### src/rtl/alu_issue_ctrl.sv
// alu_issue_ctrl: instruction front-end for the 8-bit add / shift-left ALU.
// Decodes 16-bit words, drives the ALU, waits out its latency and writes the result back to a 4x8 register file.
module alu_issue_ctrl #(
  parameter int ALU_LATENCY = 1
) (
  input  logic        sysclk,
  input  logic        rst_n,
  input  logic        instr_valid,
  output logic        instr_ready,
  input  logic [15:0] instr,
  output logic [7:0]  alu_a,
  output logic [7:0]  alu_b,
  output logic [2:0]  alu_imm,
  output logic        alu_opcode,
  input  logic [7:0]  alu_result,
  output logic        done_valid,
  output logic [7:0]  done_data,
  output logic        done_err,
  input  logic [1:0]  dbg_addr,
  output logic [7:0]  dbg_data
);

  localparam logic [1:0] OP_SHL = 2'b00;
  localparam logic [1:0] OP_ADD = 2'b01;
  localparam logic [1:0] OP_LDI = 2'b10;

  typedef enum logic [1:0] {ST_IDLE, ST_EXEC, ST_DONE} state_t;

  state_t      state_reg, state_next;
  logic        live_reg;
  logic [2:0]  cnt_reg;
  logic [1:0]  rd_reg;
  logic [7:0]  alu_a_reg, alu_b_reg;
  logic [2:0]  alu_imm_reg;
  logic        alu_opcode_reg;
  logic [7:0]  done_data_reg;
  logic        done_err_reg;
  logic [7:0]  rf_reg [4];

  logic [1:0]  op, rd, ra, rb;
  logic [7:0]  imm8;
  logic [2:0]  imm3;
  logic        accept, is_alu_op, exec_fire;
  logic        wr_en;
  logic [1:0]  wr_addr;
  logic [7:0]  wr_data;
  logic [3:0]  wr_sel;

  assign op   = instr[15:14];
  assign rd   = instr[13:12];
  assign ra   = instr[11:10];
  assign rb   = instr[9:8];
  assign imm8 = instr[7:0];
  assign imm3 = instr[2:0];

  assign accept    = instr_valid & instr_ready;
  assign is_alu_op = (op == OP_SHL) || (op == OP_ADD);
  assign exec_fire = (state_reg == ST_EXEC) && (cnt_reg == 3'd0);

  // State register
  always_ff @(posedge sysclk or negedge rst_n) begin
    if (!rst_n) begin
      state_reg <= ST_IDLE;
    end else begin
      state_reg <= state_next;
    end
  end

  // Next-state logic
  always_comb begin
    state_next = state_reg;
    case (state_reg)
      ST_IDLE: begin
        if (accept) begin
          state_next = is_alu_op ? ST_EXEC : ST_DONE;
        end
      end
      ST_EXEC: begin
        if (cnt_reg == 3'd0) begin
          state_next = ST_DONE;
        end
      end
      ST_DONE: state_next = ST_IDLE;
      default: state_next = ST_IDLE;
    endcase
  end

  // Outputs; live_reg keeps ready low until the first edge after reset release
  always_comb begin
    instr_ready = (state_reg == ST_IDLE) && live_reg;
    done_valid  = (state_reg == ST_DONE);
  end

  always_ff @(posedge sysclk or negedge rst_n) begin
    if (!rst_n) begin
      live_reg <= 1'b0;
    end else begin
      live_reg <= 1'b1;
    end
  end

  // Operand issue, latency counter and completion data
  always_ff @(posedge sysclk or negedge rst_n) begin
    if (!rst_n) begin
      alu_a_reg      <= 8'd0;
      alu_b_reg      <= 8'd0;
      alu_imm_reg    <= 3'd0;
      alu_opcode_reg <= 1'b0;
      cnt_reg        <= 3'd0;
      rd_reg         <= 2'd0;
      done_data_reg  <= 8'd0;
      done_err_reg   <= 1'b0;
    end else begin
      if (accept) begin
        rd_reg <= rd;
        case (op)
          OP_SHL: begin
            alu_a_reg      <= rf_reg[ra];
            alu_b_reg      <= 8'd0;
            alu_imm_reg    <= imm3;
            alu_opcode_reg <= 1'b0;
            cnt_reg        <= 3'(ALU_LATENCY);
          end
          OP_ADD: begin
            alu_a_reg      <= rf_reg[ra];
            alu_b_reg      <= rf_reg[rb];
            alu_imm_reg    <= 3'd0;
            alu_opcode_reg <= 1'b1;
            cnt_reg        <= 3'(ALU_LATENCY);
          end
          OP_LDI: begin
            done_data_reg <= imm8;
            done_err_reg  <= 1'b0;
          end
          default: begin
            done_data_reg <= 8'd0;
            done_err_reg  <= 1'b1;
          end
        endcase
      end else if (state_reg == ST_EXEC) begin
        if (cnt_reg != 3'd0) begin
          cnt_reg <= cnt_reg - 3'd1;
        end else begin
          done_data_reg <= alu_result;
          done_err_reg  <= 1'b0;
        end
      end
    end
  end

  assign alu_a      = alu_a_reg;
  assign alu_b      = alu_b_reg;
  assign alu_imm    = alu_imm_reg;
  assign alu_opcode = alu_opcode_reg;
  assign done_data  = done_data_reg;
  assign done_err   = done_err_reg;

  // Single write port: LDI writes at accept, ALU ops at the end of EXEC
  always_comb begin
    wr_en   = 1'b0;
    wr_addr = rd;
    wr_data = imm8;
    if (accept && (op == OP_LDI)) begin
      wr_en = 1'b1;
    end else if (exec_fire) begin
      wr_en   = 1'b1;
      wr_addr = rd_reg;
      wr_data = alu_result;
    end
  end

  generate
    for (genvar gi = 0; gi < 4; gi++) begin : g_wsel
      assign wr_sel[gi] = wr_en && (wr_addr == 2'(gi));
    end
  endgenerate

  always_ff @(posedge sysclk or negedge rst_n) begin
    if (!rst_n) begin
      for (int i = 0; i < 4; i++) begin
        rf_reg[i] <= 8'd0;
      end
    end else begin
      for (int i = 0; i < 4; i++) begin
        if (wr_sel[i]) begin
          rf_reg[i] <= wr_data;
        end
      end
    end
  end

  assign dbg_data = rf_reg[dbg_addr];

endmodule

### config.mk
export PLATFORM = asap7
export DESIGN_NAME = alu_issue_ctrl
export DESIGN_NICKNAME = d
export VERILOG_FILES = /design/src/rtl/alu_issue_ctrl.sv
export SDC_FILE = /design/constraint.sdc
export NUM_CORES = 1
export LEC_CHECK = 0
export BUFFER_PORTS_ARGS = -buffer_cell BUFx3_ASAP7_75t_R
export CAP_MARGIN = 0
export CORE_MARGIN = 2
export CORE_UTILIZATION = 35
export CORNER = BC
export CTS_CLUSTER_DIAMETER = 40
export DETAILED_ROUTE_END_ITERATION = 8
export PLACE_DENSITY_LB_ADDON = 0.15
export SLEW_MARGIN = 0
export SYNTH_ARGS = -nofsm -noshare
export SYNTH_HDL_FRONTEND = slang
export SYNTH_SLANG_ARGS = --single-unit
### constraint.sdc
# times in ps, capacitances in fF
create_clock -name sysclk -period 190 [get_ports sysclk]
set_input_delay 9.5 -clock sysclk [delete_from_list [all_inputs] [get_ports sysclk]]
set_output_delay 9.5 -clock sysclk [all_outputs]
set_load 1 [all_outputs]
==> key figures, run 1 <==
Power and ir drop
  • Power Dens Cells: ~37000 nW/µm²
  • VDD IR max: roughly 6700 µV
  • LEAKAGE: ~0.040 µW

Hold path
  • Hold_sp: instr[2]
  • Worst Hold Endpoint: done_data[2]$_DFFE_PN0P_
  • Hold Path Depth: 5
  • Hold WC Path Type: in -> reg

Setup path
  • CP arrival: 220 ps
  • Crit Path Category: reg -> reg
  • Req. time, crit path: between 200 and 250 ps
  • CP Max Fanout: 9
  • R2r setup slk: about 3.3 ps
  • FF-to-FF End: rf_reg[21]$_DFFE_PN0P_
  • Crit start category: register
  • Register-to-Register Path Depth: 5
  • Crit path capture type: register
  • Critical R2R Launch: state_reg[1]$_DFFE_PN0P_

Die
  • Initial core utilization: 0.3587
  • CORE AREA: 184.4 µm²
  • I/O Pins: 68
  • Die Width: 17.75 µm
  • Row count: 50
  • Die area: around 320 µm²
  • Die Ht: about 18 µm

Timing
  • FMAX: ~5.4 GHz
  • Tmin final: 186.7 ps
  • Final Cycle Share: 0.9829
  • Final setup margin: about 3.3 ps
  • Slew HR: 0.5776
  • Final Max Tran Viols: 0
  • Final hold violation count: 0
  • Setup Viol. Count Final: 0
  • Worst Tran Pin Value: around 140 ps
  • Max Clock Skew: approximately 2.6 ps

CTS
  • H-tree depth: 3
  • Clock latency on the worst-skew pair: around 47 ps
  • Clk slew on worst S/H paths: 16 ps
  • Clk sink count: between 60 and 70
  • CTS tree: built
  • Number of buffers created by CTS: 9
  • Root Buffer: BUFx4
  • Max Root-Sink Buffers: 2

Finish
  • Final Cell Area: about 84 µm²
  • Fillers: slightly below 1000
  • Max reg flops: 32
  • Layout Nets: 700
  • Register Area: ~26 µm²
  • P&R area growth vs syn: 26.80%
  • Multi-input gate area: about 34 µm²
  • Share of layout cells above drive strength 1: 0.4326
  • # diodes: 0
  • Fin cells: just under 800

GRT
  • Total gr overflow: 0
  • GRT Overall Usage: 0.06564
  • Largest net degree at the start of global routing: 42
  • First-pass GRT wire length: ~2600 µm
  • Number of global-route vias before repair: between 4000 and 5000

Detailed routing
  • Routed wire length: 1772 µm
  • Remaining DRCs: 0
  • Initial DRC count: about 180
  • WL/cell: 2.286 µm
  • Post-route ant nets: 0
  • Vias: about 5300
  • Avg Vias per Cell: 6.870
  • Drt pass-1 iters: 4

Placed design
  • I/O Buffers: 67
  • Placed cells: about 690
  • Routability congestion estimate: 0.5494
  • Worst slack, placed: between 4 and 5 ps
  • Placed cell area: approximately 77 µm²
  • Post-DP HPWL: 1299 µm

Logic synthesis
  • Ys Warns: 1
  • Synth cell types: 37
  • Sequential share of the synthesized area: 0.3953
  • Synthesized area per cell: approximately 0.14 µm²
  • Gate Count Post-Synth: approximately 470
  • Cell area after synthesis: around 66 µm²
  • Synthesized flop and latch total: slightly below 70

Job
  • Max Cap Violations: 0

Outcome
  • Status: finished clean
[placed cells by master (no fill, tap or decap), types with 4 or more instances in the layout]
master	count
BUFx3	89
INVx1	77
TIEHIx1	70
DFFASRHQNx1	69
BUFx2	60
AO21x1	46
OA21x2	40
NAND2x1	35
OA211x2	33
AO211x2	24
OR3x1	18
NOR2x1	17
BUFx4	10
AOI22x1	9
AND4x2	9
AO22x1	8
OAI21x1	8
AO221x1	8
AND4x1	6
AND3x1	4
AND2x2	4
BUFx6f	4
[stage by stage]
stage               setup TNS (ps)  hold slack, ps    util  power (µW)
floorplan                        0          -7.404       -        2282
global placement                 0           25.30  0.4155        2667
detailed placement               0           25.49  0.4155        2678
CTS                              0          0.2910  0.4469        3090
global route                -6.078          0.9894  0.4549        3251
finish                           0           2.998  0.4549        3131
[critical path, stage by stage, from the launching register on]
cell,delay [ps]
DFFASRHQNx1,47
BUFx6f,18
BUFx3,16
AND5x2,33
AOI21x1,32
OA21x2,25
[worst max-delay path by stage]
stage,start,cells after the start,endpoint,slack [ps]
6_report,state_reg[1]$_DFFE_PN0P_,5,rf_reg[21]$_DFFE_PN0P_,3
3_5_place_dp,state_reg[1]$_DFFE_PN0P_,5,rf_reg[26]$_DFFE_PN0P_,4
3_3_place_gp,state_reg[1]$_DFFE_PN0P_,6,rf_reg[17]$_DFFE_PN0P_,6
4_1_cts,state_reg[1]$_DFFE_PN0P_,5,rf_reg[26]$_DFFE_PN0P_,1
2_1_floorplan,cnt_reg[0]$_DFFE_PN0P_,5,rf_reg[24]$_DFFE_PN0P_,4
5_1_grt,state_reg[1]$_DFFE_PN0P_,6,rf_reg[8]$_DFFE_PN0P_,-1
[layer usage]
layer / wire [µm] / track usage / vias to the layer above
M7: 0 / 0 / -
M6: 0 / 0 / 0
M5: 57 / 0.02166 / 0
M4: 119 / 0.01824 / 46
M3: 875 / 0.1353 / 269
M2: 719 / 0.1430 / 3031
M1: - / - / 1978
[cell type report]
| type | instances | area share |
|---|---|---|
| Tap cell | 100 | 0.03476 |
| Timing Repair Buffer | 155 | 0.1568 |
| Multi-Input combinational cell | 288 | 0.3997 |
| Clock buffer | 12 | 0.01668 |
| Inverter | 78 | 0.04101 |
| Clock inverter | 3 | 0.002781 |
| Tie cell | 70 | 0.03650 |
| Sequential cell | 69 | 0.3118 |
[report_power, final]
| group | switching (µW) | internal [µW] |
|---|---|---|
| logic | 723 | 918 |
| clock network | 200 | 187 |
| registers | 201 | 902 |
[synthesized netlist by cell type]
| library cell | number | area (µm²) |
|---|---|---|
| TIEHIx1 | 1 | 0.04374 |
| AOI211x1 | 1 | 0.1750 |
| NOR2x1 | 17 | 1.487 |
| AND4x2 | 9 | 1.050 |
| AO22x1 | 8 | 1.050 |
| INVx3 | 1 | 0.07290 |
| AO211x2 | 24 | 5.599 |
| AND5x1 | 2 | 0.2333 |
| BUFx4f | 1 | 0.1166 |
| AO21x1 | 46 | 4.024 |
| AOI21x1 | 3 | 0.3499 |
| XNOR2x2 | 1 | 0.1604 |
| AND2x2 | 4 | 0.3499 |
| AND3x2 | 1 | 0.1021 |
| AO221x1 | 8 | 1.166 |
| OR5x1 | 1 | 0.1166 |
| INVx1 | 77 | 3.368 |
| OA21x2 | 40 | 4.082 |
| NAND2x1 | 35 | 3.062 |
| BUFx12f | 2 | 0.5249 |
| BUFx6f | 4 | 0.5832 |
| AND3x1 | 5 | 0.4374 |
| DFFASRHQNx1 | 69 | 26.16 |
| OR4x1 | 1 | 0.1021 |
| BUFx2 | 21 | 1.531 |
| AND3x4 | 1 | 0.2041 |
| OR2x2 | 1 | 0.08748 |
| OR3x1 | 18 | 1.575 |
| OAI21x1 | 8 | 0.9331 |
| AND2x4 | 1 | 0.1458 |
| OR3x4 | 1 | 0.1312 |
| AOI22x1 | 9 | 1.312 |
| BUFx3 | 4 | 0.3499 |
| AND4x1 | 6 | 0.6124 |
| OA211x2 | 33 | 3.849 |
| NOR2x2 | 1 | 0.1458 |
| AND5x2 | 3 | 0.8748 |
[kinds of logic (layout without fill, tap and decap cells)]
family,Yosys count,count (layout),synth area share
other,1,70,0.0006611
buffers and inverters,110,248,0.09894
AO/OA/AOI/OAI,180,180,0.3407
AND/OR/NAND/NOR,107,107,0.1620
XOR/XNOR,1,1,0.002424
flip-flops,69,69,0.3953
[timing repair]
| item | CTS | global route |
|---|---|---|
| hold buffers | 57 | 0 |
| setup endpoints to repair | 0 | 37 |
| hold endpoints to repair | 79 | 0 |
| setup buffers | 0 | 9 |
| gates resized for setup | 0 | 5 |
(Power assumes the default switching activity.)
==> run 2: changes to the inputs <==
- REMOVE_ABC_BUFFERS: unset -> 1
==> run 2 against run 1 <==
Register-to-register slack barely moved. Die area unchanged. Non-clock buffer count increased by 3. Worst hold slack better by 3.6 ps. Sequential cell count is the same. Critical endpoint is now rf_reg[25]$_DFFE_PN0P_.
==> key figures, run 2 (synthesis results as in run 1) <==
Timing
  • Setup_tns: 0 ps
  • Final Cycle Share: 0.9793
  • Final Max Tran Viols: 0
  • Max Clock Skew: a little under 3 ps
  • Final hold violation count: 0
  • Tmin final: 186.1 ps
  • Slew HR: 0.6507
  • Worst Tran Pin Value: about 110 ps
  • FMAX: around 5.4 GHz
  • Worst hold slack: 6.602 ps
  • Setup Viol. Count Final: 0
  • Final setup margin: approximately 4 ps

Finish
  • Max reg flops: 32
  • # diodes: 0
  • Most frequent cells in the layout: BUFx3 (87), INVx1 (78), TIEHIx1 (70)
  • P&R area growth vs syn: 27.74%
  • Final Cell Area: approximately 85 µm²
  • Commonest non-fill, non-tap cell in the layout: BUFx3
  • Layout Nets: 704
  • Fillers: between 900 and 1000
  • Share of layout cells above drive strength 1: 0.4382
  • Multi-input gate area: between 30 and 40 µm²
  • Register Area: around 26 µm²

Job
  • Max Cap Violations: 0

Placed design
  • Placed cell area: slightly below 80 µm²
  • Post-DP HPWL: roughly 1300 µm
  • I/O Buffers: 67
  • Worst slack, placed: roughly 4.4 ps
  • Routability congestion estimate: between 0.5 and 0.6

Power and ir drop
  • Reg power frac: 0.350
  • Int Power: 2009 µW
  • Sw Pwr: approximately 1100 µW
  • Clock power frac: 0.136
  • Sw Share: 0.3596
  • LEAKAGE: around 0.04 µW
  • Power Dens Cells: between 30000 and 40000 nW/µm²
  • VDD IR max: roughly 7200 µV
  • Comb pwr share: 0.513

Detailed routing
  • Drt pass-1 iters: 3
  • Routed wire length: between 1500 and 2000 µm
  • Vias: ~5300
  • WL/cell: around 2.3 µm
  • Initial DRC count: around 120
  • Avg Vias per Cell: slightly below 7
  • Remaining DRCs: 0
  • Post-route ant nets: 0

CTS
  • Max Root-Sink Buffers: 2
  • Clk sink count: between 60 and 70
  • Clk slew on worst S/H paths: about 18 ps
  • Root Buffer: BUFx4
  • CTS tree: built
  • Clock latency on the worst-skew pair: 48 ps
  • H-tree depth: 3
  • Number of buffers created by CTS: 9

GRT
  • Number of global-route vias before repair: 4922
  • GRT Overall Usage: 0.06935
  • Largest net degree at the start of global routing: 35
  • First-pass GRT wire length: between 2000 and 3000 µm
  • Total gr overflow: 0

Die
  • I/O Pins: between 60 and 70
  • Die Width: approximately 18 µm
  • Initial core utilization: 0.3587
  • Row count: 50
  • Die area: roughly 320 µm²
  • Die Ht: 17.75 µm
  • CORE AREA: around 180 µm²

Setup path
  • CP arrival: ~230 ps
  • Req. time, crit path: ~230 ps
  • Crit Path Category: reg -> reg
  • Crit path capture type: register
  • CP Max Fanout: 17
  • Crit start category: register

Outcome
  • Status: finished clean

Hold path
  • Hold WC Path Type: in -> reg
==> run 2: changes by cell type in the layout (fill, tap and decap cells not counted), sizes merged <==
| cell | delta |
|---|---|
| INV | +2 |
| BUF | +3 |
==> run 2: power groups by stage <==
stage	logic [µW]	clock network (µW)	registers, µW
after floorplan	1100	0	1100
after global placement	1570	0	1120
after detailed placement	1570	0	1120
after CTS	1610	434	1100
after global routing	1690	451	1110
final	1610	428	1100
==> run 2: layout make-up <==
cell class	instances	share of cell area
repair inverters	1	0.0005175
flip-flops and latches	69	0.3095
clock inverters	4	0.004140
clock buffers	12	0.01777
tie cells	70	0.03623
repair buffers	158	0.1596
well taps	100	0.03450
multi-input cells	288	0.3971
inverters	78	0.04071
==> run 2: through the flow <==
stage          utilization  cells  power [µW]
2_1_floorplan            -    505        2205
3_3_place_gp        0.4212    699        2683
3_5_place_dp        0.4212    699        2689
4_1_cts             0.4553    776        3142
5_1_grt             0.4583    780        3254
6_report            0.4583    780        3137
==> run 2: worst paths after layout <==
path / cells past startpoint / slack, ps / end / startpoint
hold reg to reg: 1 / 46 / done_err$_DFFE_PN0P_ / done_err$_DFFE_PN0P_
setup / recovery: 6 / 4 / rf_reg[25]$_DFFE_PN0P_ / state_reg[1]$_DFFE_PN0P_
setup reg to reg: 6 / 4 / rf_reg[25]$_DFFE_PN0P_ / state_reg[1]$_DFFE_PN0P_
max in group asynchronous: 5 / 134 / rf_reg[18]$_DFFE_PN0P_ / rst_n
hold / removal: 4 / 7 / alu_b[7]$_DFFE_PN0P_ / instr[8]
min in group asynchronous: 5 / 8 / alu_b[1]$_DFFE_PN0P_ / rst_n
==> run 2: critical path, cell delays in order (launching register included) <==
cell and delay (ps):
DFFASRHQNx1 48, BUFx6f 22, INVx1 10, OR5x1 35
BUFx6f 16, AO21x1 24, OA21x2 22
==> run 2: timing repair <==
item                       CTS  global route
setup endpoints to repair    0            22
resized for setup            0             5
setup buffers                0             3
hold buffers                61             0
hold endpoints to repair    76             0
==> run 2: per-layer routing <==
layer / routed length [µm] / global-route usage / share of wire
M5: 70 / 0.02481 / 0.039
M2: 712 / 0.1529 / 0.39
M3: 887 / 0.1386 / 0.49
M7: 0 / 0 / 0
M6: 0 / 0 / 0
M4: 148 / 0.02129 / 0.081
==> run 3: changes to the inputs <==
- clock period: 190 -> 170 ps (I/O delays scaled with it)
==> run 3 against run 2 <==
Clock power about the same. Clock skew rose by 0.082 ps. First-iteration DRC count down 11%. Critical path depth stayed put. The run now ends with negative setup slack unresolved. Sequential cell count stayed put. Clock-buffer cell count grew 1. Combinational power up 25%. Highest routed layer unchanged. Core utilization increased by 2.3 points. Final cell count up 4.2%. Critical path type unchanged.
==> key figures, run 3 (synthesis results as in run 1) <==
Power and ir drop
  • VDD IR max: about 8400 µV
  • Total Power: around 3600 µW
  • LEAKAGE: around 0.046 µW
  • Power Dens Cells: ~41000 nW/µm²

GRT
  • Total gr overflow: 0
  • First-pass GRT wire length: 2839 µm
  • Largest net degree at the start of global routing: 33
  • GRT Overall Usage: 0.07140
  • Number of global-route vias before repair: about 5000

Detailed routing
  • Routed wire length: 1914 µm
  • Initial DRC count: 110
  • Remaining DRCs: 0
  • Drt pass-1 iters: 4
  • Post-route ant nets: 0
  • Avg Vias per Cell: 6.827
  • M3 routed WL: just over 900 µm
  • WL M4: around 160 µm
  • Vias: roughly 5600
  • Wl on M2: roughly 750 µm
  • WL/cell: ~2.4 µm

CTS
  • Root Buffer: BUFx4
  • CTS tree: built
  • Clk slew on worst S/H paths: between 15 and 20 ps
  • Number of buffers created by CTS: 9
  • Clock latency on the worst-skew pair: between 40 and 50 ps
  • Clk sink count: slightly below 70
  • H-tree depth: 3
  • Max Root-Sink Buffers: 2

Timing
  • FMAX: 5.547 GHz
  • Setup Viol. Count Final: between 50 and 60
  • Max Clock Skew: approximately 3 ps
  • Tmin final: approximately 180 ps
  • Worst hold slack: between 6 and 7 ps
  • Final setup margin: -10.28 ps
  • Worst Tran Pin Value: 86.96 ps
  • RSZ-0062 raised after global routing: yes
  • Final hold violation count: 0
  • Slew HR: 0.7283
  • Final Cycle Share: 1.060
  • Final Max Tran Viols: 0

Placed design
  • Post-DP HPWL: 1379 µm
  • Placed cell area: 79.93 µm²
  • Routability congestion estimate: about 0.56
  • I/O Buffers: 67

Finish
  • Final Cell Area: ~89 µm²
  • P&R area growth vs syn: 34.29%
  • Max reg flops: 32
  • Most frequent cells in the layout: BUFx3 (110), INVx1 (75), TIEHIx1 (70)
  • Share of layout cells above drive strength 1: 0.4797
  • # diodes: 0
  • Fillers: about 960
  • Commonest non-fill, non-tap cell in the layout: BUFx3
  • Layout Nets: 739
  • Util after Layout: 0.4817

Die
  • Die Ht: between 15 and 20 µm
  • CORE AREA: between 150 and 200 µm²
  • Row count: 50
  • Die area: approximately 320 µm²
  • I/O Pins: 68
  • Initial core utilization: 0.3587
  • Die Width: roughly 18 µm

Hold path
  • Hold WC Path Type: in -> reg
  • Hold Path Depth: 4

Setup path
  • Crit start category: register
  • CP Max Fanout: 9
  • Crit path capture type: register
  • Crit Path Category: reg -> reg
  • CP arrival: about 220 ps
  • Register-to-Register Path Depth: 6
  • Req. time, crit path: about 210 ps

Job
  • Max Cap Violations: 0

Outcome
  • Status: finished, violations left
  • Failing checks: negative setup slack
run 3: cell count changes in the layout (fill, tap and decap cells not counted), moves of 2 or more:
cell	before	now
AO21x1	44	38
INVx1	78	75
BUFx3	87	110
INVx2	0	2
BUFx6f	9	19
AO21x2	2	8
AND5x2	3	5
INVx4	2	0
run 3: report_power, final:
part           switching, µW  internal (µW)
Sequential               188           1010
Combinational            889           1120
Clock                    215            215
run 3: worst paths after layout:
kind | from | end | slack, ps
worst max-delay path | state_reg[1]$_DFFE_PN0P_ | rf_reg[25]$_DFFE_PN0P_ | -10
worst min-delay path | instr[8] | alu_b[0]$_DFFE_PN0P_ | 6
worst max register to register | state_reg[1]$_DFFE_PN0P_ | rf_reg[25]$_DFFE_PN0P_ | -10
worst min register to register | done_err$_DFFE_PN0P_ | done_err$_DFFE_PN0P_ | 44
max in group asynchronous | rst_n | alu_b[0]$_DFFE_PN0P_ | 124
min in group asynchronous | rst_n | alu_a[7]$_DFFE_PN0P_ | 11
run 3: layer usage:
metal / GRT usage / part of all wire / up-vias
M2: 0.1553 / 0.39 / 3127
M1: - / - / 2064
M3: 0.1450 / 0.49 / 298
M7: 0 / 0 / -
M4: 0.02056 / 0.081 / 61
M6: 0 / 0 / 0
M5: 0.02632 / 0.041 / 0
run 3: area by class of cell:
cell class / count / area (µm²) / area share
inverters: 78 / 3.470 / 0.03905
clock inverters: 1 / 0.07290 / 0.0008205
multi-input cells: 291 / 34.47 / 0.3879
flip-flops and latches: 69 / 26.16 / 0.2944
repair buffers: 191 / 17.19 / 0.1935
tie cells: 70 / 3.062 / 0.03446
well taps: 100 / 2.916 / 0.03282
clock buffers: 13 / 1.516 / 0.01707
run 3: worst max-delay path, stage by stage (launching register included):
cell and delay (ps):
DFFASRHQNx1 49, BUFx6f 20, INVx2 7, OR5x1 36
BUFx6f 17, AO21x2 22, OA21x2 20
run 3: timing repair:
action | CTS | global route
gates resized for setup | 20 | 9
gates cloned | 3 | 2
pin swaps | 23 | 20
endpoints found under the hold margin | 78 | 1
setup buffers | 11 | 5
endpoints found under the setup margin | 63 | 72
hold buffers | 57 | 1
run 3: metrics by stage:
stage / cells / setup slack (ps) / TNS (ps)
final: 813 / -10.28 / -326.1
after global routing: 813 / -11.57 / -523.5
after CTS: 805 / -7.929 / -237.7
after detailed placement: 720 / -11.23 / -313.3
after global placement: 720 / -10.11 / -223.2
after floorplan: 505 / -68.42 / -3316
